This run uses the IHP SG13G2 PDK with a modified .lib file. The gates' delay, capacitance and power values were changed, so the results differ from those of the original IHP SG13G2. The other PDK files (.lef, .gds, wire RC) are unchanged.

**src/rtl/sc_arb_pkg.sv**
```systemverilog
// Shared types and constants for the two-requester data-memory arbiter.
package sc_arb_pkg;

  typedef enum logic [1:0] {
    OWN_NONE = 2'd0,
    OWN_R0   = 2'd1,
    OWN_R1   = 2'd2
  } owner_t;

  localparam int DEF_AW       = 32;
  localparam int DEF_DW       = 32;
  localparam int DEF_LOCK_MAX = 8;
  localparam int LOCK_CNT_W   = 8;

endpackage

```
**src/rtl/sc_arb_rr_pick.sv**
```systemverilog
// Combinational next-owner selection: round-robin with a bounded lock.
// With SC_ARB_CPU_PRIORITY_EN defined, requester 0 wins every contention and overrides requester 1's lock.
module sc_arb_rr_pick
  import sc_arb_pkg::*;
#(
  parameter int LOCK_MAX = DEF_LOCK_MAX
) (
  input  logic [1:0]            req,
  input  logic [1:0]            lock,
  input  owner_t                owner,
  input  logic                  last,
  input  logic [LOCK_CNT_W-1:0] lock_cnt,
  output owner_t                next_owner,
  output logic                  next_last,
  output logic [LOCK_CNT_W-1:0] next_lock_cnt
);

  localparam logic [LOCK_CNT_W-1:0] LOCK_LIMIT = LOCK_CNT_W'(LOCK_MAX - 1);

  logic                  owner_req;
  logic                  owner_lock;
  logic [LOCK_CNT_W-1:0] cnt_inc;

  assign cnt_inc = (lock_cnt == '1) ? lock_cnt : lock_cnt + LOCK_CNT_W'(1);

  always_comb begin
    owner_req     = 1'b0;
    owner_lock    = 1'b0;
    next_owner    = OWN_NONE;
    next_lock_cnt = '0;

    case (owner)
      OWN_R0: begin
        owner_req  = req[0];
        owner_lock = lock[0];
      end
      OWN_R1: begin
        owner_req  = req[1];
        owner_lock = lock[1];
      end
      default: ;
    endcase

`ifdef SC_ARB_CPU_PRIORITY_EN
    if (owner == OWN_R1 && req[0]) owner_lock = 1'b0;
`endif

    if (req == 2'b00) begin
      next_owner    = OWN_NONE;
      next_lock_cnt = '0;
    end else if (owner_req && owner_lock && (lock_cnt < LOCK_LIMIT)) begin
      next_owner    = owner;
      next_lock_cnt = cnt_inc;
    end else if (req == 2'b11) begin
      // last is 1 when R1 was served most recently, so the other side wins the tie
`ifdef SC_ARB_CPU_PRIORITY_EN
      next_owner = OWN_R0;
`else
      next_owner = last ? OWN_R0 : OWN_R1;
`endif
      next_lock_cnt = '0;
    end else begin
      next_owner    = req[0] ? OWN_R0 : OWN_R1;
      next_lock_cnt = (next_owner == owner) ? cnt_inc : '0;
    end

    next_last = (next_owner == OWN_NONE) ? last : (next_owner == OWN_R1);
  end

endmodule

```
**src/rtl/sc_dmem_arbiter.sv**
```systemverilog
// Shares the single-port data memory / MMIO space between the CPU (r0) and a loader/debug port (r1).
// Optional macro SC_ARB_CPU_PRIORITY_EN gives r0 strict priority over r1.
module sc_dmem_arbiter
  import sc_arb_pkg::*;
#(
  parameter int AW       = DEF_AW,
  parameter int DW       = DEF_DW,
  parameter int LOCK_MAX = DEF_LOCK_MAX
) (
  input  logic          clock,
  input  logic          reset,
  input  logic          r0_req,
  input  logic          r0_we,
  input  logic [AW-1:0] r0_addr,
  input  logic [DW-1:0] r0_wdata,
  input  logic          r0_lock,
  output logic          r0_gnt,
  output logic          r0_rvalid,
  output logic [DW-1:0] r0_rdata,
  input  logic          r1_req,
  input  logic          r1_we,
  input  logic [AW-1:0] r1_addr,
  input  logic [DW-1:0] r1_wdata,
  input  logic          r1_lock,
  output logic          r1_gnt,
  output logic          r1_rvalid,
  output logic [DW-1:0] r1_rdata,
  output logic [AW-1:0] m_addr,
  output logic [DW-1:0] m_wdata,
  output logic          m_we,
  input  logic [DW-1:0] m_rdata
);

  owner_t                owner_q;
  owner_t                next_owner;
  logic                  last_q;
  logic                  next_last;
  logic [LOCK_CNT_W-1:0] lock_cnt_q;
  logic [LOCK_CNT_W-1:0] next_lock_cnt;
  logic [1:0]            rvalid_q;
  logic [DW-1:0]         rdata0_q;
  logic [DW-1:0]         rdata1_q;
  logic                  owner_we;
  logic                  owner_req;

  sc_arb_rr_pick #(
    .LOCK_MAX(LOCK_MAX)
  ) u_pick (
    .req          ({r1_req, r0_req}),
    .lock         ({r1_lock, r0_lock}),
    .owner        (owner_q),
    .last         (last_q),
    .lock_cnt     (lock_cnt_q),
    .next_owner   (next_owner),
    .next_last    (next_last),
    .next_lock_cnt(next_lock_cnt)
  );

  assign r0_gnt = (owner_q == OWN_R0);
  assign r1_gnt = (owner_q == OWN_R1);

  always_comb begin
    m_addr    = '0;
    m_wdata   = '0;
    owner_we  = 1'b0;
    owner_req = 1'b0;
    case (owner_q)
      OWN_R0: begin
        m_addr    = r0_addr;
        m_wdata   = r0_wdata;
        owner_we  = r0_we;
        owner_req = r0_req;
      end
      OWN_R1: begin
        m_addr    = r1_addr;
        m_wdata   = r1_wdata;
        owner_we  = r1_we;
        owner_req = r1_req;
      end
      default: ;
    endcase
  end

  // owner_req is 0 when nobody owns the bus, so this also implies a grant
  assign m_we = owner_we & owner_req;

  always_ff @(posedge clock) begin
    if (reset) begin
      owner_q    <= OWN_NONE;
      last_q     <= 1'b1;
      lock_cnt_q <= '0;
      rvalid_q   <= 2'b00;
      rdata0_q   <= '0;
      rdata1_q   <= '0;
    end else begin
      owner_q     <= next_owner;
      last_q      <= next_last;
      lock_cnt_q  <= next_lock_cnt;
      rvalid_q[0] <= r0_req & r0_gnt & ~r0_we;
      rvalid_q[1] <= r1_req & r1_gnt & ~r1_we;
      if (rvalid_q[0]) rdata0_q <= m_rdata;
      if (rvalid_q[1]) rdata1_q <= m_rdata;
    end
  end

  // Memory data arrives the cycle after the read; forward it, then hold it
  assign r0_rvalid = rvalid_q[0];
  assign r1_rvalid = rvalid_q[1];
  assign r0_rdata  = rvalid_q[0] ? m_rdata : rdata0_q;
  assign r1_rdata  = rvalid_q[1] ? m_rdata : rdata1_q;

endmodule

```
**config.mk**
```make
export PLATFORM = ihp-sg13g2
export DESIGN_NAME = sc_dmem_arbiter
export DESIGN_NICKNAME = d
export VERILOG_FILES = /design/src/rtl/sc_arb_pkg.sv /design/src/rtl/sc_arb_rr_pick.sv /design/src/rtl/sc_dmem_arbiter.sv
export SDC_FILE = /design/constraint.sdc
export NUM_CORES = 1
export LEC_CHECK = 0
export BUFFER_PORTS_ARGS = -buffer_cell sg13g2_buf_2
export CORE_MARGIN = 25
export CORE_UTILIZATION = 27
export DETAILED_ROUTE_END_ITERATION = 12
export GPL_ROUTABILITY_DRIVEN = 0
export LIB_FILES = /design/modified/sg13g2_stdcell_typ_1p20V_25C.lib
export PLACE_DENSITY_LB_ADDON = 0.05
export RECOVER_POWER = 25
export SLEW_MARGIN = 40
export SYNTH_ARGS = -nofsm -noshare
export SYNTH_HDL_FRONTEND = slang
export SYNTH_SLANG_ARGS = --single-unit
```
**constraint.sdc**
```tcl
create_clock -name clock -period 2.3 [get_ports clock]
set_input_delay 0.23 -clock clock [delete_from_list [all_inputs] [get_ports clock]]
set_output_delay 0.23 -clock clock [all_outputs]
set_load 0.01 [all_outputs]
```
**ihp-sg13g2_excerpts/config.mk**
```make
# Excerpt of ihp-sg13g2/config.mk
# The design's config.mk overrides what is set with ?=.
export DONT_USE_CELLS += \
sg13g2_lgcp_1 \
sg13g2_sighold \
sg13g2_slgcp_1 \
sg13g2_dfrbp_2
export MIN_ROUTING_LAYER    ?= Metal2
export MAX_ROUTING_LAYER    ?= Metal5
```
**ihp-sg13g2_excerpts/tech.lef**
```lef
# Excerpt of ihp-sg13g2/lef/sg13g2_tech.lef
LAYER Metal2
  TYPE ROUTING ;
  DIRECTION VERTICAL ;
  PITCH 0.48 ;
  WIDTH 0.20 ;
END Metal2
LAYER Metal3
  TYPE ROUTING ;
  DIRECTION HORIZONTAL ;
  PITCH 0.42 ;
  WIDTH 0.20 ;
END Metal3
LAYER Metal4
  TYPE ROUTING ;
  DIRECTION VERTICAL ;
  PITCH 0.48 ;
  WIDTH 0.20 ;
END Metal4
LAYER Metal5
  TYPE ROUTING ;
  DIRECTION HORIZONTAL ;
  PITCH 0.42 ;
  WIDTH 0.20 ;
END Metal5
# Excerpt of ihp-sg13g2/lef/sg13g2_stdcell.lef
SITE CoreSite
  CLASS CORE ;
  SIZE 0.48 BY 3.78 ;
END CoreSite
```
**ihp-sg13g2_excerpts/setRC.tcl**
```tcl
# Excerpt of ihp-sg13g2/setRC.tcl
# kohm/um and pF/um, for estimates until the routed wires are extracted.
set_layer_rc -layer Metal2 -resistance 2.53519E-03 -capacitance 1.69121E-04
set_layer_rc -layer Metal3 -resistance 1.54329E-03 -capacitance 1.82832E-04
set_layer_rc -layer Metal4 -resistance 6.31424E-04 -capacitance 1.66454E-04
set_layer_rc -layer Metal5 -resistance 6.84051E-04 -capacitance 8.57431E-05
set_wire_rc -signal -resistance 2.07259E-03 -capacitance 1.73072E-04
set_wire_rc -clock -resistance 2.48603E-03 -capacitance 1.44812E-04
```
**ihp-sg13g2_excerpts/modified/cells.lib**
```liberty
/* Modified .lib (not the original IHP SG13G2 values) */
/* An excerpt, not the whole library; the values are the modified ones that the flow read. It holds,
   for a selection of cell families, the type with the most total area after synthesis of the first
   run. It also covers part of the worst setup path after synthesis of the first run. Some of that
   path's arcs have their delay table, with only the index points near the path's slews and loads.
   Where several tables fit an arc's edges, the slowest sets its delay; tables that set no delay on
   this path are left out. Further tables are examples, with their first few index points only.
   Everything else is left out. */
/* /design/modified/sg13g2_stdcell_typ_1p20V_25C.lib (modified) */
library (sg13g2_stdcell_typ_1p20V_25C) {
  delay_model : table_lookup;
  capacitive_load_unit (1,pf);
  leakage_power_unit : "1pW";
  time_unit : "1ns";
  voltage_unit : "1V";
  nom_voltage : 1.2;
  power_lut_template (POWER_7x7ds1) {
    variable_1 : input_transition_time;
    variable_2 : total_output_net_capacitance;
  }
  lu_table_template (TIMING_DELAY_7x7ds1) {
    variable_1 : input_net_transition;
    variable_2 : total_output_net_capacitance;
  }
  power_lut_template (passive_POWER_7x1ds1) {
    variable_1 : input_transition_time;
  }
  cell (sg13g2_a22oi_1) {
    area : 10.8486;
    cell_leakage_power : 163.861;
    pin (Y) {
      direction : "output";
      function : "!((A1*A2)+(B1*B2))";
      timing () {
        related_pin : "A1";
        timing_sense : negative_unate;
        timing_type : combinational;
        cell_rise (TIMING_DELAY_7x7ds1) {
          index_1 ("0.0186, 0.0966, 0.174");
          index_2 ("0.001, 0.0234, 0.039");
          values ( \
            "0.0616458, 0.211527, 0.314345", \
            "0.0935119, 0.249496, 0.352739", \
            "0.112462, 0.2811, 0.385266" \
          );
        }
      }
      internal_power () {
        related_pin : "B2";
        rise_power (POWER_7x7ds1) {
          index_1 ("0.0186, 0.0966, 0.174");
          index_2 ("0.001, 0.0234");
          values ( \
            "0.0030705, 0.00336044", \
            "0.00275628, 0.00309213", \
            "0.00281847, 0.0030691" \
          );
        }
      }
    }
    pin (A1) {
      direction : "input";
      capacitance : 0.00353812;
      rise_capacitance : 0.00351185;
      fall_capacitance : 0.00356438;
    }
    pin (A2) {
      direction : "input";
      capacitance : 0.00352909;
      rise_capacitance : 0.00358765;
      fall_capacitance : 0.00347054;
    }
    pin (B1) {
      direction : "input";
      capacitance : 0.00346317;
      rise_capacitance : 0.00361956;
      fall_capacitance : 0.0033068;
    }
    pin (B2) {
      direction : "input";
      capacitance : 0.00343754;
      rise_capacitance : 0.00350982;
      fall_capacitance : 0.00336528;
    }
  }
  cell (sg13g2_and2_1) {
    area : 9.072;
    cell_leakage_power : 132.106;
    pin (X) {
      direction : "output";
      function : "(A*B)";
    }
    pin (A) {
      direction : "input";
      capacitance : 0.0019832;
      rise_capacitance : 0.00198461;
      fall_capacitance : 0.00198178;
    }
    pin (B) {
      direction : "input";
      capacitance : 0.00197817;
      rise_capacitance : 0.00201981;
      fall_capacitance : 0.00193654;
    }
  }
  cell (sg13g2_and3_1) {
    area : 12.7008;
    pin (X) {
      direction : "output";
      function : "(A*B*C)";
      timing () {
        related_pin : "B";
        timing_sense : positive_unate;
        timing_type : combinational;
        cell_rise (TIMING_DELAY_7x7ds1) {
          index_1 ("0.0186, 0.0966");
          index_2 ("0.001, 0.0234, 0.039");
          values ( \
            "0.12289, 0.216469, 0.271159", \
            "0.160928, 0.255402, 0.310138" \
          );
        }
      }
    }
    pin (A) {
      direction : "input";
      capacitance : 0.00197786;
      rise_capacitance : 0.00197231;
      fall_capacitance : 0.00198341;
    }
    pin (B) {
      direction : "input";
      capacitance : 0.00196124;
      rise_capacitance : 0.00199409;
      fall_capacitance : 0.00192839;
    }
    pin (C) {
      direction : "input";
      capacitance : 0.00196753;
      rise_capacitance : 0.00200976;
      fall_capacitance : 0.00192531;
    }
  }
  cell (sg13g2_buf_1) {
    area : 7.2576;
    cell_leakage_power : 196.364;
    pin (X) {
      direction : "output";
      function : "A";
    }
    pin (A) {
      direction : "input";
      capacitance : 0.00174281;
      rise_capacitance : 0.0017654;
      fall_capacitance : 0.00172022;
    }
  }
  cell (sg13g2_buf_16) {
    area : 45.36;
    pin (X) {
      direction : "output";
      function : "A";
      timing () {
        related_pin : "A";
        timing_sense : positive_unate;
        timing_type : combinational;
        cell_rise (TIMING_DELAY_7x7ds1) {
          index_1 ("0.0186, 0.0966");
          index_2 ("0.001, 0.3744");
          values ( \
            "0.0397384, 0.0922588", \
            "0.0664631, 0.119831" \
          );
        }
      }
    }
    pin (A) {
      direction : "input";
      capacitance : 0.0131284;
      rise_capacitance : 0.0133486;
      fall_capacitance : 0.0129083;
    }
  }
  cell (sg13g2_dfrbpq_1) {
    area : 48.9888;
    cell_leakage_power : 1087.4;
    pin (Q) {
      direction : "output";
      function : "IQ";
      timing () {
        related_pin : "CLK";
        timing_sense : non_unate;
        timing_type : rising_edge;
        cell_rise (TIMING_DELAY_7x7ds1) {
          index_1 ("0.0186, 0.0966");
          index_2 ("0.001, 0.0234, 0.039");
          values ( \
            "0.123486, 0.175029, 0.209249", \
            "0.153168, 0.205165, 0.239476" \
          );
        }
      }
    }
    pin (CLK) {
      direction : "input";
      capacitance : 0.00238192;
      rise_capacitance : 0.00255364;
      fall_capacitance : 0.00218159;
      internal_power () {
        rise_power (passive_POWER_7x1ds1) {
          index_1 ("0.0186, 0.0966, 0.174");
          values ( \
            "0.0184482, 0.017803, 0.0178471" \
          );
        }
      }
    }
    pin (D) {
      direction : "input";
      capacitance : 0.00122087;
      rise_capacitance : 0.0012122;
      fall_capacitance : 0.00122956;
    }
    pin (RESET_B) {
      direction : "input";
      capacitance : 0.00437453;
      rise_capacitance : 0.00438307;
      fall_capacitance : 0.00436741;
    }
    ff (IQ,IQN) {
      clear : "RESET_B'";
      clocked_on : "CLK";
      next_state : "D";
    }
  }
  cell (sg13g2_inv_1) {
    area : 5.4432;
    cell_leakage_power : 75.6038;
    pin (Y) {
      direction : "output";
      function : "!(A)";
      timing () {
        related_pin : "A";
        timing_sense : negative_unate;
        timing_type : combinational;
        cell_rise (TIMING_DELAY_7x7ds1) {
          index_1 ("0.0186, 0.0966");
          index_2 ("0.001, 0.0234, 0.039");
          values ( \
            "0.0168631, 0.0696155, 0.105072", \
            "0.0326634, 0.104451, 0.14132" \
          );
        }
      }
    }
    pin (A) {
      direction : "input";
      capacitance : 0.00301082;
      rise_capacitance : 0.00306516;
      fall_capacitance : 0.0029565;
    }
  }
  cell (sg13g2_mux2_1) {
    area : 18.144;
    cell_leakage_power : 261.119;
    pin (X) {
      direction : "output";
      function : "(!S*A0)+(S*A1)";
      internal_power () {
        related_pin : "S";
        rise_power (POWER_7x7ds1) {
          index_1 ("0.0186, 0.0966");
          index_2 ("0.001, 0.0234");
          values ( \
            "0.0111644, 0.0116326", \
            "0.0110521, 0.0114965" \
          );
        }
      }
    }
    pin (A0) {
      direction : "input";
      capacitance : 0.00219663;
      rise_capacitance : 0.00223018;
      fall_capacitance : 0.00216308;
    }
    pin (A1) {
      direction : "input";
      capacitance : 0.00227884;
      rise_capacitance : 0.00231225;
      fall_capacitance : 0.00224543;
    }
    pin (S) {
      direction : "input";
      capacitance : 0.00398974;
      rise_capacitance : 0.00402631;
      fall_capacitance : 0.00395318;
    }
  }
  cell (sg13g2_mux2_2) {
    area : 19.9584;
    pin (X) {
      direction : "output";
      function : "(!S*A0)+(S*A1)";
      timing () {
        related_pin : "S";
        timing_sense : negative_unate;
        timing_type : combinational;
        when : "(A0 * !A1)";
        cell_fall (TIMING_DELAY_7x7ds1) {
          index_1 ("0.0186, 0.0966, 0.174");
          index_2 ("0.001, 0.0468");
          values ( \
            "0.148763, 0.221855", \
            "0.179785, 0.253112", \
            "0.1996, 0.272747" \
          );
        }
      }
    }
    pin (A0) {
      direction : "input";
      capacitance : 0.00218994;
      rise_capacitance : 0.00222112;
      fall_capacitance : 0.00215875;
    }
    pin (A1) {
      direction : "input";
      capacitance : 0.00227146;
      rise_capacitance : 0.00230276;
      fall_capacitance : 0.00224017;
    }
    pin (S) {
      direction : "input";
      capacitance : 0.00398332;
      rise_capacitance : 0.00401999;
      fall_capacitance : 0.00394664;
    }
  }
  cell (sg13g2_nand3_1) {
    area : 9.072;
    cell_leakage_power : 119.443;
    pin (Y) {
      direction : "output";
      function : "!(A*B*C)";
      timing () {
        related_pin : "A";
        timing_sense : negative_unate;
        timing_type : combinational;
        cell_rise (TIMING_DELAY_7x7ds1) {
          index_1 ("0.0186, 0.0966, 0.174");
          index_2 ("0.001, 0.0234, 0.039");
          values ( \
            "0.0240815, 0.084024, 0.124668", \
            "0.0463365, 0.124426, 0.166377", \
            "0.0573799, 0.156532, 0.203317" \
          );
        }
      }
    }
    pin (A) {
      direction : "input";
      capacitance : 0.00239021;
      rise_capacitance : 0.00242006;
      fall_capacitance : 0.00236035;
    }
    pin (B) {
      direction : "input";
      capacitance : 0.00249788;
      rise_capacitance : 0.00258538;
      fall_capacitance : 0.00241038;
    }
    pin (C) {
      direction : "input";
      capacitance : 0.00247271;
      rise_capacitance : 0.00257321;
      fall_capacitance : 0.00237221;
    }
  }
  cell (sg13g2_nor2b_1) {
    area : 9.072;
    pin (Y) {
      direction : "output";
      function : "!(A+!B_N)";
      timing () {
        related_pin : "B_N";
        timing_sense : positive_unate;
        timing_type : combinational;
        cell_fall (TIMING_DELAY_7x7ds1) {
          index_1 ("0.0186, 0.0966");
          index_2 ("0.001, 0.0234");
          values ( \
            "0.0606966, 0.116307", \
            "0.0950935, 0.15192" \
          );
        }
      }
    }
    pin (A) {
      direction : "input";
      capacitance : 0.00330353;
      rise_capacitance : 0.00338704;
      fall_capacitance : 0.00322003;
    }
    pin (B_N) {
      direction : "input";
      capacitance : 0.0025605;
      rise_capacitance : 0.00259463;
      fall_capacitance : 0.00252639;
    }
  }
  cell (sg13g2_nor3_1) {
    area : 9.072;
    cell_leakage_power : 149.282;
    pin (Y) {
      direction : "output";
      function : "!(A+B+C)";
    }
    pin (A) {
      direction : "input";
      capacitance : 0.00340241;
      rise_capacitance : 0.00335625;
      fall_capacitance : 0.00344856;
    }
    pin (B) {
      direction : "input";
      capacitance : 0.00341515;
      rise_capacitance : 0.00340429;
      fall_capacitance : 0.00342602;
    }
    pin (C) {
      direction : "input";
      capacitance : 0.0032756;
      rise_capacitance : 0.00336308;
      fall_capacitance : 0.00318811;
    }
  }
  cell (sg13g2_o21ai_1) {
    area : 9.072;
    cell_leakage_power : 217.821;
    pin (Y) {
      direction : "output";
      function : "!((A1+A2)*B1)";
      timing () {
        related_pin : "A1";
        timing_sense : negative_unate;
        timing_type : combinational;
        cell_rise (TIMING_DELAY_7x7ds1) {
          index_1 ("0.0186, 0.0966");
          index_2 ("0.001, 0.0234, 0.039");
          values ( \
            "0.0828835, 0.277297, 0.41042", \
            "0.118232, 0.31748, 0.450953" \
          );
        }
      }
    }
    pin (A1) {
      direction : "input";
      capacitance : 0.00330412;
      rise_capacitance : 0.0033949;
      fall_capacitance : 0.00321334;
    }
    pin (A2) {
      direction : "input";
      capacitance : 0.00327379;
      rise_capacitance : 0.00345699;
      fall_capacitance : 0.00309059;
    }
    pin (B1) {
      direction : "input";
      capacitance : 0.00314544;
      rise_capacitance : 0.00323363;
      fall_capacitance : 0.00305725;
    }
  }
  cell (sg13g2_or4_2) {
    area : 16.3296;
    cell_leakage_power : 195.598;
    pin (X) {
      direction : "output";
      function : "(A+B+C+D)";
      timing () {
        related_pin : "A";
        timing_sense : positive_unate;
        timing_type : combinational;
        cell_rise (TIMING_DELAY_7x7ds1) {
          index_1 ("0.0186, 0.0966, 0.174");
          index_2 ("0.001, 0.0468, 0.078");
          values ( \
            "0.057509, 0.113469, 0.146293", \
            "0.0910933, 0.147239, 0.180035", \
            "0.115541, 0.173019, 0.205603" \
          );
        }
      }
    }
    pin (A) {
      direction : "input";
      capacitance : 0.00243952;
      rise_capacitance : 0.00244967;
      fall_capacitance : 0.00242937;
    }
    pin (B) {
      direction : "input";
      capacitance : 0.00237037;
      rise_capacitance : 0.00240088;
      fall_capacitance : 0.00233987;
    }
    pin (C) {
      direction : "input";
      capacitance : 0.00234032;
      rise_capacitance : 0.00238661;
      fall_capacitance : 0.00229404;
    }
    pin (D) {
      direction : "input";
      capacitance : 0.00225916;
      rise_capacitance : 0.00235903;
      fall_capacitance : 0.00215929;
    }
  }
  cell (sg13g2_tiehi) {
    area : 7.2576;
    cell_leakage_power : 120.197;
    pin (L_HI) {
      direction : "output";
      function : "1";
    }
  }
  cell (sg13g2_xnor2_1) {
    area : 14.5152;
    cell_leakage_power : 206.453;
    pin (Y) {
      direction : "output";
      function : "!(A^B)";
      timing () {
        related_pin : "A";
        timing_sense : non_unate;
        timing_type : combinational;
        cell_rise (TIMING_DELAY_7x7ds1) {
          index_1 ("0.0186, 0.0966, 0.174");
          index_2 ("0.001, 0.0234, 0.039");
          values ( \
            "0.0620116, 0.212513, 0.315036", \
            "0.0934091, 0.249185, 0.352122", \
            "0.112914, 0.280858, 0.384685" \
          );
        }
      }
    }
    pin (A) {
      direction : "input";
      capacitance : 0.00517205;
      rise_capacitance : 0.00520258;
      fall_capacitance : 0.00514151;
    }
    pin (B) {
      direction : "input";
      capacitance : 0.00468125;
      rise_capacitance : 0.00470084;
      fall_capacitance : 0.00466165;
    }
  }
}
```
The following results are with the modified .lib, not the original.
* Word level (Yosys, flattened, before mapping)
Cells that the tools add are included.
** Storage, ports and cells
- Input port bits :: 168
- Register bits :: 77
- Word-level logic and storage cells :: 42
** Cells by class
- Mux-type cells :: 16
- Bitwise logic cells :: 7
- Reductions and logical operators :: 5
- $lt $le $gt $ge :: 1
- Add/sub/neg operators :: 1
- Equality and inequality tests :: 6
** Operators by type and width (count)
- one-hot mux 32 bit (2 select lines) :: 2
- two-way mux 32 bit :: 2
- two-way mux 8 bit :: 4
- two-way mux 2 bit :: 5
- adder 8 x 1 -> 8 bit, second input constant :: 1
- equality test 8 bit, second input constant :: 1
- less-than comparator 8 x 3 -> 1 bit, second input constant :: 1
- equality test 2 bit, second input constant :: 3
- one-hot mux 1 bit (2 select lines) :: 3
- AND 1 bit :: 5
- zero test 2 bit :: 2
- equality test 2 x 1 -> 1 bit, second input constant :: 1
- equality test 2 bit :: 1
- logical AND 1 bit :: 2
- NOT 1 bit :: 2
- OR reduction 2 bit :: 1

* Longest topological paths before layout
Gate-level depths: netlist of the first run.
- Word-level depth :: 7
- Gate-level depth with buffers :: 7
- Mapped depth without buffers :: 4

* Cells and area by module
A second synthesis of the first run with hierarchy kept.
** Second synthesis, totals
- Cells, all modules :: 433
- Area, all modules :: 7563.6 µm²
** By module, submodules not included
- sc_dmem_arbiter :: cells each 385, seq. area each 3772.1 µm², area each 7082.8 µm², times used 1
- sc_arb_rr_pick :: cells each 48, seq. area each 0.0 µm², area each 480.8 µm², times used 1

* Least setup slack after synthesis of the first run
No wires, ideal clock.
- Kind :: reg-to-reg
- Start :: reg lock_cnt_q[0]
- End :: reg lock_cnt_q[6]
- Data required time :: 2205 ps
- Buffers on the path :: 2
- Stages on the path, launching flop included :: 7
- Setup time :: 95 ps
- Period minus slack after synthesis :: 969 ps
- Arrival :: 875 ps
- Slack :: 1331 ps
- Cell sequence :: dfrbpq_1 > buf_16 > and3_1 > buf_8 > and4_2 > mux2_2 > nor2b_1
** On the way
- Cells in the longest elaborated chain, start to end :: 5
- Elaborated cells on any way between the ends :: 8
- Classes of those cells :: add/sub (1); order compare (1); eq/ne (1); mux (4); reduce/logical (1)
** RTL lines
- start: declaration :: RTL line sc_dmem_arbiter.sv:38 : logic [LOCK_CNT_W-1:0] lock_cnt_q;
- start signal: assignment :: RTL line sc_dmem_arbiter.sv:98 : lock_cnt_q <= next_lock_cnt;
- adder 8 x 1 -> 8 bit / equality test 8 bit (equally long branches) :: RTL line sc_arb_rr_pick.sv:24 : assign cnt_inc = (lock_cnt == '1) ? lock_cnt : lock_cnt + LOCK_CNT_W'(1);
- two-way mux 8 bit :: RTL line sc_arb_rr_pick.sv:24
- two-way mux 8 bit :: RTL line sc_arb_rr_pick.sv:64 : next_lock_cnt = (next_owner == owner) ? cnt_inc : '0;
- two-way mux 8 bit :: RTL line sc_arb_rr_pick.sv:54 : end else if (req == 2'b11) begin
- two-way mux 8 bit * :: RTL line sc_arb_rr_pick.sv:51 : end else if (owner_req && owner_lock && (lock_cnt < LOCK_LIMIT)) begin
Every way passes the cells marked *; elsewhere a longest branch is shown, timed or not.
A chain may end at the register's enable or synchronous reset.

* Worst setup path after layout of the first run
- Start :: reg owner_q[0]
- End :: out m_wdata[22]
** On the way
- Cells in the longest elaborated chain, start to end :: 2
- Elaborated cells on any way between the ends :: 3
- Classes of those cells :: eq/ne (2); mux (1)
** RTL lines
- start: declaration :: RTL line sc_dmem_arbiter.sv:34 : owner_t owner_q;
- start signal: assignment :: RTL line sc_dmem_arbiter.sv:96 : owner_q <= next_owner;
- equality test 2 bit / equality test 2 x 1 -> 1 bit (equally long branches) :: RTL line sc_dmem_arbiter.sv:67 : case (owner_q)
- one-hot mux 32 bit (2 select lines) * :: RTL line sc_dmem_arbiter.sv:67
- end: declaration :: RTL line sc_dmem_arbiter.sv:29 : output logic [DW-1:0] m_wdata,
Marks and branches as above.

* The excerpt's cells in the synthesized netlist of the first run
** Instances and area
- dfrbpq_1 :: count 77, total area 3772.1 µm²
- mux2_1 :: count 64, total area 1161.2 µm²
- a22oi_1 :: count 68, total area 737.7 µm²
- and2_1 :: count 67, total area 607.8 µm²
- inv_1 :: count 69, total area 375.6 µm²
- buf_1 :: count 34, total area 246.8 µm²
- nand3_1 :: count 6, total area 54.4 µm²
- o21ai_1 :: count 6, total area 54.4 µm²
- or4_2 :: count 3, total area 49.0 µm²
- buf_16 :: count 1, total area 45.4 µm²
- nor3_1 :: count 4, total area 36.3 µm²
- xnor2_1 :: count 2, total area 29.0 µm²
- nor2b_1 :: count 3, total area 27.2 µm²
- mux2_2 :: count 1, total area 20.0 µm²
- and3_1 :: count 1, total area 12.7 µm²
- tiehi :: count 1, total area 7.3 µm²
- other types (16) :: count 30, total area 337.5 µm²
- all cells :: count 437, total area 7574.4 µm²

* Cell delays on the worst setup path before layout of the first run
No wires, ideal clock.
** Launch
- Kind :: reg-to-reg
- Clock arrival at the launching flip-flop :: 0.0000 ns
** Arcs
- dfrbpq_1 :: timing arc CLK to Q, edge in and out rise to rise, input slew 0.0000 ns, fanout 1, output load 0.0134 pF, cell delay 0.1448 ns
- buf_16 :: timing arc A to X, edge in and out rise to rise, input slew 0.0510 ns, fanout 5, output load 0.0163 pF, cell delay 0.0530 ns
- and3_1 :: timing arc B to X, edge in and out rise to rise, input slew 0.0140 ns, fanout 1, output load 0.0067 pF, cell delay 0.1444 ns
- buf_8 :: timing arc A to X, edge in and out rise to rise, input slew 0.0578 ns, fanout 9, output load 0.0254 pF, cell delay 0.0600 ns
- and4_2 :: timing arc D to X, edge in and out rise to rise, input slew 0.0198 ns, fanout 3, output load 0.0101 pF, cell delay 0.2333 ns
- mux2_2 :: timing arc S to X, edge in and out rise to fall, input slew 0.0693 ns, fanout 1, output load 0.0025 pF, cell delay 0.1714 ns
- nor2b_1 :: timing arc B_N to Y, edge in and out fall to fall, input slew 0.0335 ns, fanout 1, output load 0.0012 pF, cell delay 0.0678 ns
** End of the path
- Arrival :: 0.8748 ns
- Data required time :: 2.2054 ns
- Slack :: 1.3306 ns

The following results are with the modified .lib, not the original.
==> metrics.md, run 1 <==
| Metric | Value |
|---|---|
| Status | `complete, but fails checks` |
| Failing checks | `fanout limit` |
| Yosys top cell area share | `49.8%` |
| Power Density | `426 nW/µm²` |
| Starting DRT DRC Count | `143` |
| Layout Cells excl Fill | `832` |
| FMAX | `666 MHz` |
| DR WL/cell | `31.9 µm` |
| Post-route ant nets | `0` |
| WHS Endpoint | `rvalid_q[0]` |
| Crit. End Element | `output pin` |
| TritonCTS Buffers | `17` |
| Vias per inst | `4.94` |
| Number of H-tree levels | `4` |
| Share of cells above drive strength 1 | `38.0%` |
| Multi-input logic area | `3040 µm²` |
| Metal2 wire length | `11300 µm` |
| Post-detail-place hpwl | `23200 µm` |
| Later-pin clock latency in the skew report | `180 ps` |
| Number of global-route vias before repair | `4696` |
| Die Y | `218 µm` |
| FF-to-FF Start | `owner_q[0]` |
| I/O Pins | `301` |
| CORE AREA | `27200 µm²` |
| Nets@finish | `999` |
| Yosys warns | `1` |
| Sequential fraction of the synthesis area | `49.8%` |
| Commonest non-fill, non-tap cell in the layout | `buf_2` |
| Area leader, netlist | `dfrbpq_1` |
| Initial antenna violation count | `0` |
| Least-Margin Pin Slew | `319 ps` |
| First-pass DRT Iterations | `4` |
| CTS Hold Bufs | `0` |
| Die span in x | `218 µm` |
| Register Area | `3770 µm²` |
| Worst hold path startpoint | `r0_we` |
| Post-CTS Setup Repair Bufs | `0` |
| Hold Path Class | `input port to flip-flop` |
| Metal4 WL post-DR | `89 µm` |
| Post-cts sizing count | `0` |
| Crit start category | `flip-flop` |
| Drc violations | `0` |
| DR vias | `4112` |
| First-pass GRT wire length | `37300 µm` |
| CP max stage cell | `nor2b_1` |
| Fin. Hold Viols | `0` |
| Prevailing post-synth register cell | `dfrbpq_1` |
| Starting density of the core | `27.9%` |
| Minimum clock period | `1500 ps` |
| Hold path cells | `2` |
| Most used cell, CP | `buf_1` |
| Reg2reg path depth | `4` |
| Slew HR | `87.3%` |
| Fillers | `1715` |
| Pin count of the biggest net entering global routing | `17` |
| Worst path cell trace | `nor2b_1 -> buf_1 -> buf_1 -> buf_1 -> a22oi_1 -> inv_1 -> buf_2` |
| Die area | `47300 µm²` |
| CP peak stage delay | `290 ps` |
| Synth Instances | `437` |
| CTS Sinks | `77` |
| Setup-failing EPs final | `0` |
| RSZ-0062 raised after global routing | `false` |
| Netlist Area Pre-Place | `7580 µm²` |
| Worst VDD drop | `3140 µV` |
| CTS tree | `built` |
| CP required | `2070 ps` |
| N_taps | `0` |
| Area Overhead vs Synth | `52.3%` |
| Reg-to-Reg End | `owner_q[1]` |
| Count of final max-slew check failures | `0` |
| Tot GR Track Use | `7.33%` |
| IO Port Bufs | `300` |
| R2r setup slk | `1070 ps` |
| Static Leakage | `2100 nW` |
| Max-fanout violation count | `1` |
| Synth cell types | `32` |
| Max_cap viols | `0` |
| Clock-pin transition on the worst setup and hold timing paths | `20 ps` |
| Clk_skew | `3.68 ps` |
| Post-Syn Area per Cell | `17.3 µm²` |
| Root Buffer | `buf_8` |
| Remaining Overflow, GRT | `0` |
| Clock buffer depth | `2` |
| CP Data Arrival Time | `1270 ps` |
| Seq cells post-synth | `77` |
| Commonest non-fill, non-tap cells in the layout | `buf_2 (289), dfrbpq_1 (77), tiehi (77)` |
| Setup TNS | `0 ps` |
| WL Metal3 | `15200 µm` |
| Placed insts | `812` |
| Crit Path Class | `flip-flop to output pin` |
| Final worst-path cycle share | `65.3%` |
| Ant. Diodes | `0` |
| Top post-synthesis cells by area | `dfrbpq_1 (50%), mux2_1 (15%), a22oi_1 (9.7%)` |
| CP Max Fanout | `8` |
| Drt total wl | `26500 µm` |
| # rows | `43` |
## Yosys cell counts, drive strengths merged (4+ instances only)
cell     n
dfrbpq  77
inv     69
a22oi   68
and2    67
mux2    65
buf     42
a21oi    6
nand3    6
o21ai    6
nor3     4
or4      4
## stage by stage
step | power, mW | setup WS [ps] | hold slack [ps] | utilization [%] | cell area [µm²]
after floorplan | 3.26 | 1330 | 244 | - | 8130
after global placement | 3.47 | 1070 | 264 | 39.7 | 10800
after detailed placement | 3.48 | 1010 | 260 | 39.7 | 10800
after CTS | 4.94 | 813 | 159 | 42.6 | 11600
after global routing | 5.02 | 705 | 153 | 42.5 | 11500
final | 4.91 | 798 | 164 | 42.5 | 11500
## worst max path at each step
stage	depth (start not counted)	slack (ps)	endpoint	start
floorplan	6	1330	lock_cnt_q[6]	lock_cnt_q[0]
global placement	7	1070	m_addr[12]	owner_q[0]
detailed placement	7	1010	m_wdata[22]	owner_q[0]
CTS	7	810	m_wdata[22]	owner_q[0]
global route	7	700	m_wdata[21]	owner_q[0]
finish	7	800	m_wdata[22]	owner_q[0]
## worst max-delay path: cells and delay by family (launching register included)
kind / cells / cell delay [ps]
simple gates: 1 / 290
compound gates: 1 / 130
flops: 1 / 160
buf+inv: 5 / 520
## power breakdown
| part | switching [mW] | total [mW] | internal (mW) |
|---|---|---|---|
| Combinational | 0.189 | 0.382 | 0.194 |
| Clock | 0.384 | 1.45 | 1.07 |
| Sequential | 0.00514 | 3.08 | 3.07 |
| Total | 0.578 | 4.91 | 4.33 |
## cell type report
cell class	count	share of cell area, %
Timing Repair Buffer	341	26.0
Clock buffer	20	6.87
Multi-Input combinational cell	248	26.4
Inverter	69	3.25
Tie cell	77	4.84
Sequential cell	77	32.7
## cells by family (layout without fill, tap and decap cells)
group	after synthesis	in the layout	synth area share, %
AOI/OAI and AO/OA	83	83	11.7
xor gates and xnor gates	3	3	0.575
buffers and inverters	111	430	9.99
DFF	77	77	49.8
muxes	65	65	15.6
other	1	77	0.0958
and+or+nand+nor	97	97	12.2
## sequential cells by signal, indices dropped and copies added (netlist names)
name,cells
last_q,1
owner_q,2
rdata0_q,32
rdata1_q,32
lock_cnt_q,8
rvalid_q,2
## per-layer routing
metal   global-route usage [%]  part of all wire [%]
Metal5                       0                     0
Metal4                  0.0553                  0.34
Metal3                    14.9                    57
Metal2                    14.1                    42
Note: power is estimated with default switching activity, not from simulation.
==> run 2, diff against run 1 <==
--- a/config.mk
+++ b/config.mk
@@ -5,6 +5,7 @@
 export SDC_FILE = /design/constraint.sdc
 export NUM_CORES = 1
 export LEC_CHECK = 0
+export ABC_AREA = 1
 export BUFFER_PORTS_ARGS = -buffer_cell sg13g2_buf_2
 export CORE_MARGIN = 25
 export CORE_UTILIZATION = 27
==> constraint.sdc (replaced) <==
create_clock -name clock -period 1.3 [get_ports clock]
set_input_delay 0.13 -clock clock [delete_from_list [all_inputs] [get_ports clock]]
set_output_delay 0.13 -clock clock [all_outputs]
set_load 0.01 [all_outputs]
The following results are with the modified .lib, not the original.
==> metrics.md, run 2 <==
| Metric | Value |
|---|---|
| Final Util | `41.8% (-0.70 points)` |
| CP Data Arrival Time | `1010 ps (-260 ps)` |
| Final worst-path cycle share | `88.0%` |
| Seq cells post-synth | `77 (unchanged)` |
| Most used cell, CP | `buf_1` |
| Failing checks | `fanout limit` |
| Clock-pin transition on the worst setup and hold timing paths | `20 ps (about the same)` |
| Vias per inst | `4.68 (-5.3%)` |
| Clk_skew | `6.55 ps (+2.87 ps)` |
| Die Y | `224 µm (+3.1%)` |
| Setup-failing EPs final | `0 (unchanged)` |
| Area leader, netlist | `dfrbpq_1` |
| WL Metal3 | `14700 µm (-3.0%)` |
| Tot GR Track Use | `7.81% (+0.48 points)` |
| Max_cap viols | `0 (unchanged)` |
| Commonest cells in the netlist | `nand2_1 (159), inv_1 (152), dfrbpq_1 (77)` |
| Crit start category | `flip-flop` |
| Yosys top cell area share | `46.0% (-3.8 points)` |
| First-pass GRT wire length | `41900 µm (+12%)` |
| Net Sw Frac | `11.9% (+0.16 points)` |
| Crit Path Class | `flip-flop to output pin` |
| Place WS | `302 ps (-709 ps)` |
| Count of final max-slew check failures | `0 (unchanged)` |
| Synth Instances | `589 (+35%)` |
| Minimum clock period | `1140 ps` |
| Ant. Diodes | `0 (unchanged)` |
| Number of H-tree levels | `4 (unchanged)` |
| Initial antenna violation count | `0 (unchanged)` |
| PnR Total Power | `8.71 mW (+77%)` |
| Die area | `50300 µm² (+6.2%)` |
| Static Leakage | `2290 nW (+8.9%)` |
| Root Buffer | `buf_8` |
| CP peak stage delay | `250 ps (-40 ps)` |
| Combinational share of power | `8.0% (+0.2 points)` |
| CORE AREA | `29500 µm² (+8.6%)` |
| Hold Path Class | `input port to flip-flop` |
| # rows | `45 (+4.7%)` |
| Metal2 wire length | `14500 µm (+29%)` |
| FF-to-FF Start | `rvalid_q[0]` |
| Worst VDD drop | `10100 µV (+220%)` |
| Drt total wl | `29500 µm (+11%)` |
| DR WL/cell | `29.5 µm (-7.4%)` |
| FMAX | `874 MHz` |
| Main combinational cell family by area after synthesis | `simple AND/OR/NAND/NOR gates` |
| Nets@finish | `1167 (+17%)` |
| Yosys warns | `1 (unchanged)` |
| Multiplexer share of the synthesized area | `14.2% (-1.4 points)` |
| Simple-Gate Fraction of Synth Area | `17.6% (+5.4 points)` |
| Largest delay share family, worst path | `buffers and inverters` |
| Netlist Area Pre-Place | `8190 µm² (+8.1%)` |
| Clock buffer depth | `2 (unchanged)` |
| CP max stage cell | `dfrbpq_1` |
| Worst hold path startpoint | `r1_we` |
| Setup TNS | `0 ps (unchanged)` |
| I/O Pins | `301 (unchanged)` |
| Post-route ant nets | `0 (unchanged)` |
| CP bufs+invs | `3 (-2)` |
| Sequential fraction of the synthesis area | `46.0% (-3.8 points)` |
| Remaining Overflow, GRT | `0 (unchanged)` |
| Drc violations | `0 (unchanged)` |
| P_int | `7.67 mW (+77%)` |
| Max-fanout violation count | `1 (unchanged)` |
| Die span in x | `224 µm (+3.1%)` |
| Clock power share | `29.5% (about the same)` |
| Slew HR | `92.4% (+5.1 points)` |
| First-pass DRT Iterations | `4 (unchanged)` |
| Post-synthesis compound-gate area fraction | `7.64% (-4.1 points)` |
| DR vias | `4682 (+14%)` |
| Worst path cell trace | `buf_1 -> buf_1 -> mux2_1 -> buf_2` |
| Post-Syn Area per Cell | `13.9 µm² (-20%)` |
| CTS Sinks | `77 (unchanged)` |
| Xor/xnor cell area share of the yosys netlist | `0.532% (-0.043 points)` |
| CTS tree | `built` |
| Area Overhead vs Synth | `50.4%` |
| Metal4 WL post-DR | `310 µm (+250%)` |
| Pin count of the biggest net entering global routing | `17 (unchanged)` |
| Synth cell types | `26 (-19%)` |
| Crit. End Element | `output pin` |
| Starting density of the core | `27.8% (-0.11 points)` |
| Critical path startpoint | `rvalid_q[0]` |
| Power Density | `707 nW/µm² (+66%)` |
| CP Max Fanout | `8 (unchanged)` |
| Status | `complete, but fails checks` |
| N_taps | `0 (unchanged)` |
| NetSw | `1.04 mW (+80%)` |
| Top post-synthesis cells by area | `dfrbpq_1 (46%), mux2_1 (14%), nand2_1 (14%)` |
| Slack of the critical path | `155 ps (-643 ps)` |
| Least-Margin Pin Slew | `189 ps (-129 ps)` |
| Share of cells above drive strength 1 | `33.2% (-4.8 points)` |
| Part of the power in registers | `62.5% (about the same)` |
| Dominant cell by count in the synthesized netlist | `nand2_1` |
| RSZ-0062 raised after global routing | `false` |
| CTS Hold Bufs | `0 (unchanged)` |
| TritonCTS Buffers | `17 (unchanged)` |
| IO Port Bufs | `300 (unchanged)` |
| Fillers | `1921 (+12%)` |
| Regs by FF count | `rdata0_q x32, rdata1_q x32, lock_cnt_q x8` |
| Later-pin clock latency in the skew report | `180 ps (about the same)` |
| CP required | `1170 ps (-900 ps)` |
| Fin. Hold Viols | `0 (unchanged)` |
| Prevailing post-synth register cell | `dfrbpq_1` |
| Post-detail-place hpwl | `26200 µm (+13%)` |
| Starting DRT DRC Count | `231 (+62%)` |
| Commonest non-fill, non-tap cell in the layout | `buf_2` |
| Commonest non-fill, non-tap cells in the layout | `buf_2 (299), nand2_1 (159), inv_1 (152)` |
| Number of global-route vias before repair | `5276 (+12%)` |
[run 2: cell count changes after synthesis, sizes merged, moves of 3 or more]
| cell | before | now |
|---|---|---|
| or4 | 4 | 0 |
| and2 | 67 | 0 |
| nand3 | 6 | 9 |
| a21oi | 6 | 1 |
| a22oi | 68 | 0 |
| o21ai | 6 | 68 |
| nor2 | 1 | 4 |
| nand2 | 3 | 166 |
| inv | 69 | 155 |
| buf | 42 | 31 |
[run 2: path summary, 6_finish.rpt]
check | end | slack, ps | cells after the start
worst max-delay path | r0_rdata[21] | 160 | 4
worst min-delay path | rvalid_q[1] | 60 | 2
worst max register to register | rdata0_q[21] | 380 | 5
worst min register to register | lock_cnt_q[6] | 280 | 2
[run 2: metal layers]
| layer | part of all wire (%) | GRT usage, % | vias to the layer above |
|---|---|---|---|
| Metal2 | 49 | 17.1 | 2088 |
| Metal4 | 1.0 | 0.155 | 0 |
| Metal1 | - | - | 2554 |
| Metal5 | 0 | 0 | - |
| Metal3 | 50 | 14.2 | 40 |
[run 2: cells by family after synthesis]
logic type,Yosys count
flip-flops,77
AO/OA/AOI/OAI,69
AND/OR/NAND/NOR,189
XOR/XNOR,3
other,1
buffers and inverters,186
multiplexers,64
[run 2: layout make-up]
| type | instances | area, µm² | area share, % |
|---|---|---|---|
| multi-input cells | 325 | 3280 | 26.6 |
| clock buffers | 20 | 793 | 6.43 |
| tie cells | 77 | 559 | 4.54 |
| inverters | 155 | 864 | 7.01 |
| repair buffers | 346 | 3050 | 24.8 |
| flip-flops and latches | 77 | 3770 | 30.6 |
[run 2: worst reg2reg max path, delay by kind of cell (launching register included)]
kind | cells | stage delay [ps]
buf+inv | 3 | 360
mux | 1 | 190
flops | 1 | 250
simple gates | 1 | 40
[run 2: power by group through the flow]
stage | sequential (mW) | combinational (mW) | clock [mW]
final | 5.44 | 0.696 | 2.57
after global routing | 5.44 | 0.772 | 2.74
after CTS | 5.44 | 0.701 | 2.64
after detailed placement | 5.47 | 0.699 | 0
after global placement | 5.47 | 0.706 | 0
after floorplan | 5.47 | 0.309 | 0
[run 2: metrics by stage]
step / std cells / hold slack [ps] / instance area [µm²]
global placement: 980 / 240 / 11500
detailed placement: 980 / 242 / 11500
global route: 1000 / 49.3 / 12300
CTS: 1000 / 40.2 / 12300
finish: 1000 / 57.6 / 12300
floorplan: 665 / 180 / 8740
[run 2: what timing repair did]
action                                  4_1_cts  5_1_grt
endpoints found under the setup margin        0       17
hold endpoints to repair                      0        0
setup buffers                                 0        0
resized for setup                             0        2
==> run 3, diff against run 2 <==
--- a/config.mk
+++ b/config.mk
@@ -8,7 +8,7 @@
 export ABC_AREA = 1
 export BUFFER_PORTS_ARGS = -buffer_cell sg13g2_buf_2
 export CORE_MARGIN = 25
-export CORE_UTILIZATION = 27
+export CORE_UTILIZATION = 30
 export DETAILED_ROUTE_END_ITERATION = 12
 export GPL_ROUTABILITY_DRIVEN = 0
 export LIB_FILES = /design/modified/sg13g2_stdcell_typ_1p20V_25C.lib
The following results are with the modified .lib, not the original.
==> metrics.md, run 3 (synthesized netlist as in run 2, its figures left out) <==
| Metric | Value |
|---|---|
| Status | `complete, but fails checks` |
| Failing checks | `fanout limit` |
| Hold path cells | `2 (unchanged)` |
| Commonest non-fill, non-tap cells in the layout | `buf_2 (300), nand2_1 (159), inv_1 (152)` |
| Worst path cell trace | `nand2_2 -> buf_1 -> buf_1 -> buf_1 -> o21ai_1 -> buf_2` |
| Most used cell, CP | `buf_1` |
| FF-to-FF Start | `lock_cnt_q[0]` |
| CP peak stage delay | `220 ps (-30 ps)` |
| Least-Margin Pin Slew | `293 ps (+104 ps)` |
| Minimum clock period | `1140 ps (-6.94 ps)` |
| Share of cells above drive strength 1 | `33.2% (+0.033 points)` |
| Die Y | `215 µm (-4.0%)` |
| Initial antenna violation count | `0 (unchanged)` |
| Later-pin clock latency in the skew report | `180 ps (about the same)` |
| Multi-input logic area | `3280 µm² (unchanged)` |
| Drc violations | `0 (unchanged)` |
| Starting DRT DRC Count | `219 (-5.2%)` |
| Ant. Diodes | `0 (unchanged)` |
| Tot GR Track Use | `8.34% (+0.53 points)` |
| DR vias | `4921 (+5.1%)` |
| Die span in x | `215 µm (-4.0%)` |
| First-pass DRT Iterations | `4 (unchanged)` |
| Static Leakage | `1930 nW (-16%)` |
| RSZ-0062 raised after global routing | `false` |
| CTS Sinks | `77 (unchanged)` |
| Number of H-tree levels | `4 (unchanged)` |
| Remaining Overflow, GRT | `0 (unchanged)` |
| Root Buffer | `buf_8` |
| Area Overhead vs Synth | `50.3% (about the same)` |
| Clock buffer depth | `2 (unchanged)` |
| Critical path startpoint | `owner_q[1]` |
| Starting density of the core | `30.6% (+2.8 points)` |
| Post-detail-place hpwl | `25900 µm (-1.1%)` |
| Max-fanout violation count | `1 (unchanged)` |
| # rows | `43 (-4.4%)` |
| R2r setup slk | `330 ps (-50 ps)` |
| Crit start category | `flip-flop` |
| Slew HR | `88.3% (-4.1 points)` |
| Final Util | `46.0% (+4.2 points)` |
| Number of global-route vias before repair | `5120 (-3.0%)` |
| IO Port Bufs | `300 (unchanged)` |
| CP Data Arrival Time | `1010 ps (about the same)` |
| CP required | `1170 ps (about the same)` |
| TritonCTS Buffers | `17 (unchanged)` |
| Max_cap viols | `0 (unchanged)` |
| CORE AREA | `26800 µm² (-9.2%)` |
| Largest delay share family, worst path | `buffers and inverters` |
| I/O Pins | `301 (unchanged)` |
| Nets@finish | `1166 (-0.086%)` |
| CTS tree | `built` |
| Regs by FF count | `rdata0_q x32, rdata1_q x32, lock_cnt_q x8` |
| Final worst-path cycle share | `87.5% (-0.53 points)` |
| Setup-failing EPs final | `0 (unchanged)` |
| Pin count of the biggest net entering global routing | `17 (unchanged)` |
| CP bufs+invs | `4 (+1)` |
| Setup TNS | `0 ps (unchanged)` |
| Power Density | `707 nW/µm² (about the same)` |
| Commonest non-fill, non-tap cell in the layout | `buf_2` |
| CP Depth | `6 (+2)` |
| Fillers | `1734 (-9.7%)` |
| DR WL/cell | `29.2 µm (-1.1%)` |
| CP Max Fanout | `8 (unchanged)` |
| N_taps | `0 (unchanged)` |
| Drt total wl | `29200 µm (-1.2%)` |
| Reg2reg path depth | `6 (+1)` |
| First-pass GRT wire length | `40900 µm (-2.3%)` |
| Register Area | `3770 µm² (about the same)` |
| Clock-pin transition on the worst setup and hold timing paths | `20 ps (about the same)` |
| Hold Path Class | `input port to flip-flop` |
| Vias per inst | `4.93 (+5.2%)` |
| Clk_skew | `11.2 ps (+4.61 ps)` |
| Worst hold path startpoint | `r1_we` |
| Post-route ant nets | `0 (unchanged)` |
| CP max stage cell | `dfrbpq_1` |
| Count of final max-slew check failures | `0 (unchanged)` |
| Crit. End Element | `output pin` |
| Fin. Hold Viols | `0 (unchanged)` |
| Die area | `46300 µm² (-7.8%)` |
| FMAX | `879 MHz (+0.61%)` |
| Crit Path Class | `flip-flop to output pin` |
| Worst VDD drop | `6220 µV (-38%)` |
run 3: area by class of cell:
class	instances	area share, %
clock buffer	20	6.44
inverter	155	7.01
multi-input combinational	325	26.6
sequential	77	30.6
tie	77	4.54
timing repair buffer	345	24.8
run 3: layer usage:
layer	global-route usage [%]	vias to the layer above	wire (µm)
Metal5	0	-	0
Metal4	0.0668	0	1000
Metal3	12.9	132	12600
Metal2	21.4	2231	15600
Metal1	-	2558	-
run 3: where the power goes:
group          switching (mW)  internal (mW)  total [mW]
clock                   0.678           1.89        2.57
sequential            0.00962           5.43        5.44
combinational           0.347          0.347       0.695
total                    1.03           7.66        8.70
run 3: path summary, 6_finish.rpt:
kind,to
setup / recovery,m_wdata[4]
hold / removal,rvalid_q[1]
hold reg to reg,lock_cnt_q[6]
setup reg to reg,lock_cnt_q[4]
run 3: timing repair:
item                                    4_1_cts  5_1_grt
endpoints found under the setup margin        0       19
setup buffers                                 0        0
gates resized for setup                       0        1
endpoints found under the hold margin         0        0
hold buffers                                  0        0
run 3: metrics by stage:
| stage | hold slack (ps) | std cells | total power [mW] | cell area [µm²] | setup WS (ps) |
|---|---|---|---|---|---|
| floorplan | 180 | 665 | 5.78 | 8740 | 560 |
| finish | 66.8 | 999 | 8.70 | 12300 | 162 |
| global route | 55.5 | 999 | 8.93 | 12300 | 52.1 |
| CTS | 56.3 | 999 | 8.76 | 12300 | 87.9 |
| detailed placement | 252 | 979 | 6.17 | 11500 | 287 |
| global placement | 247 | 979 | 6.16 | 11500 | 333 |
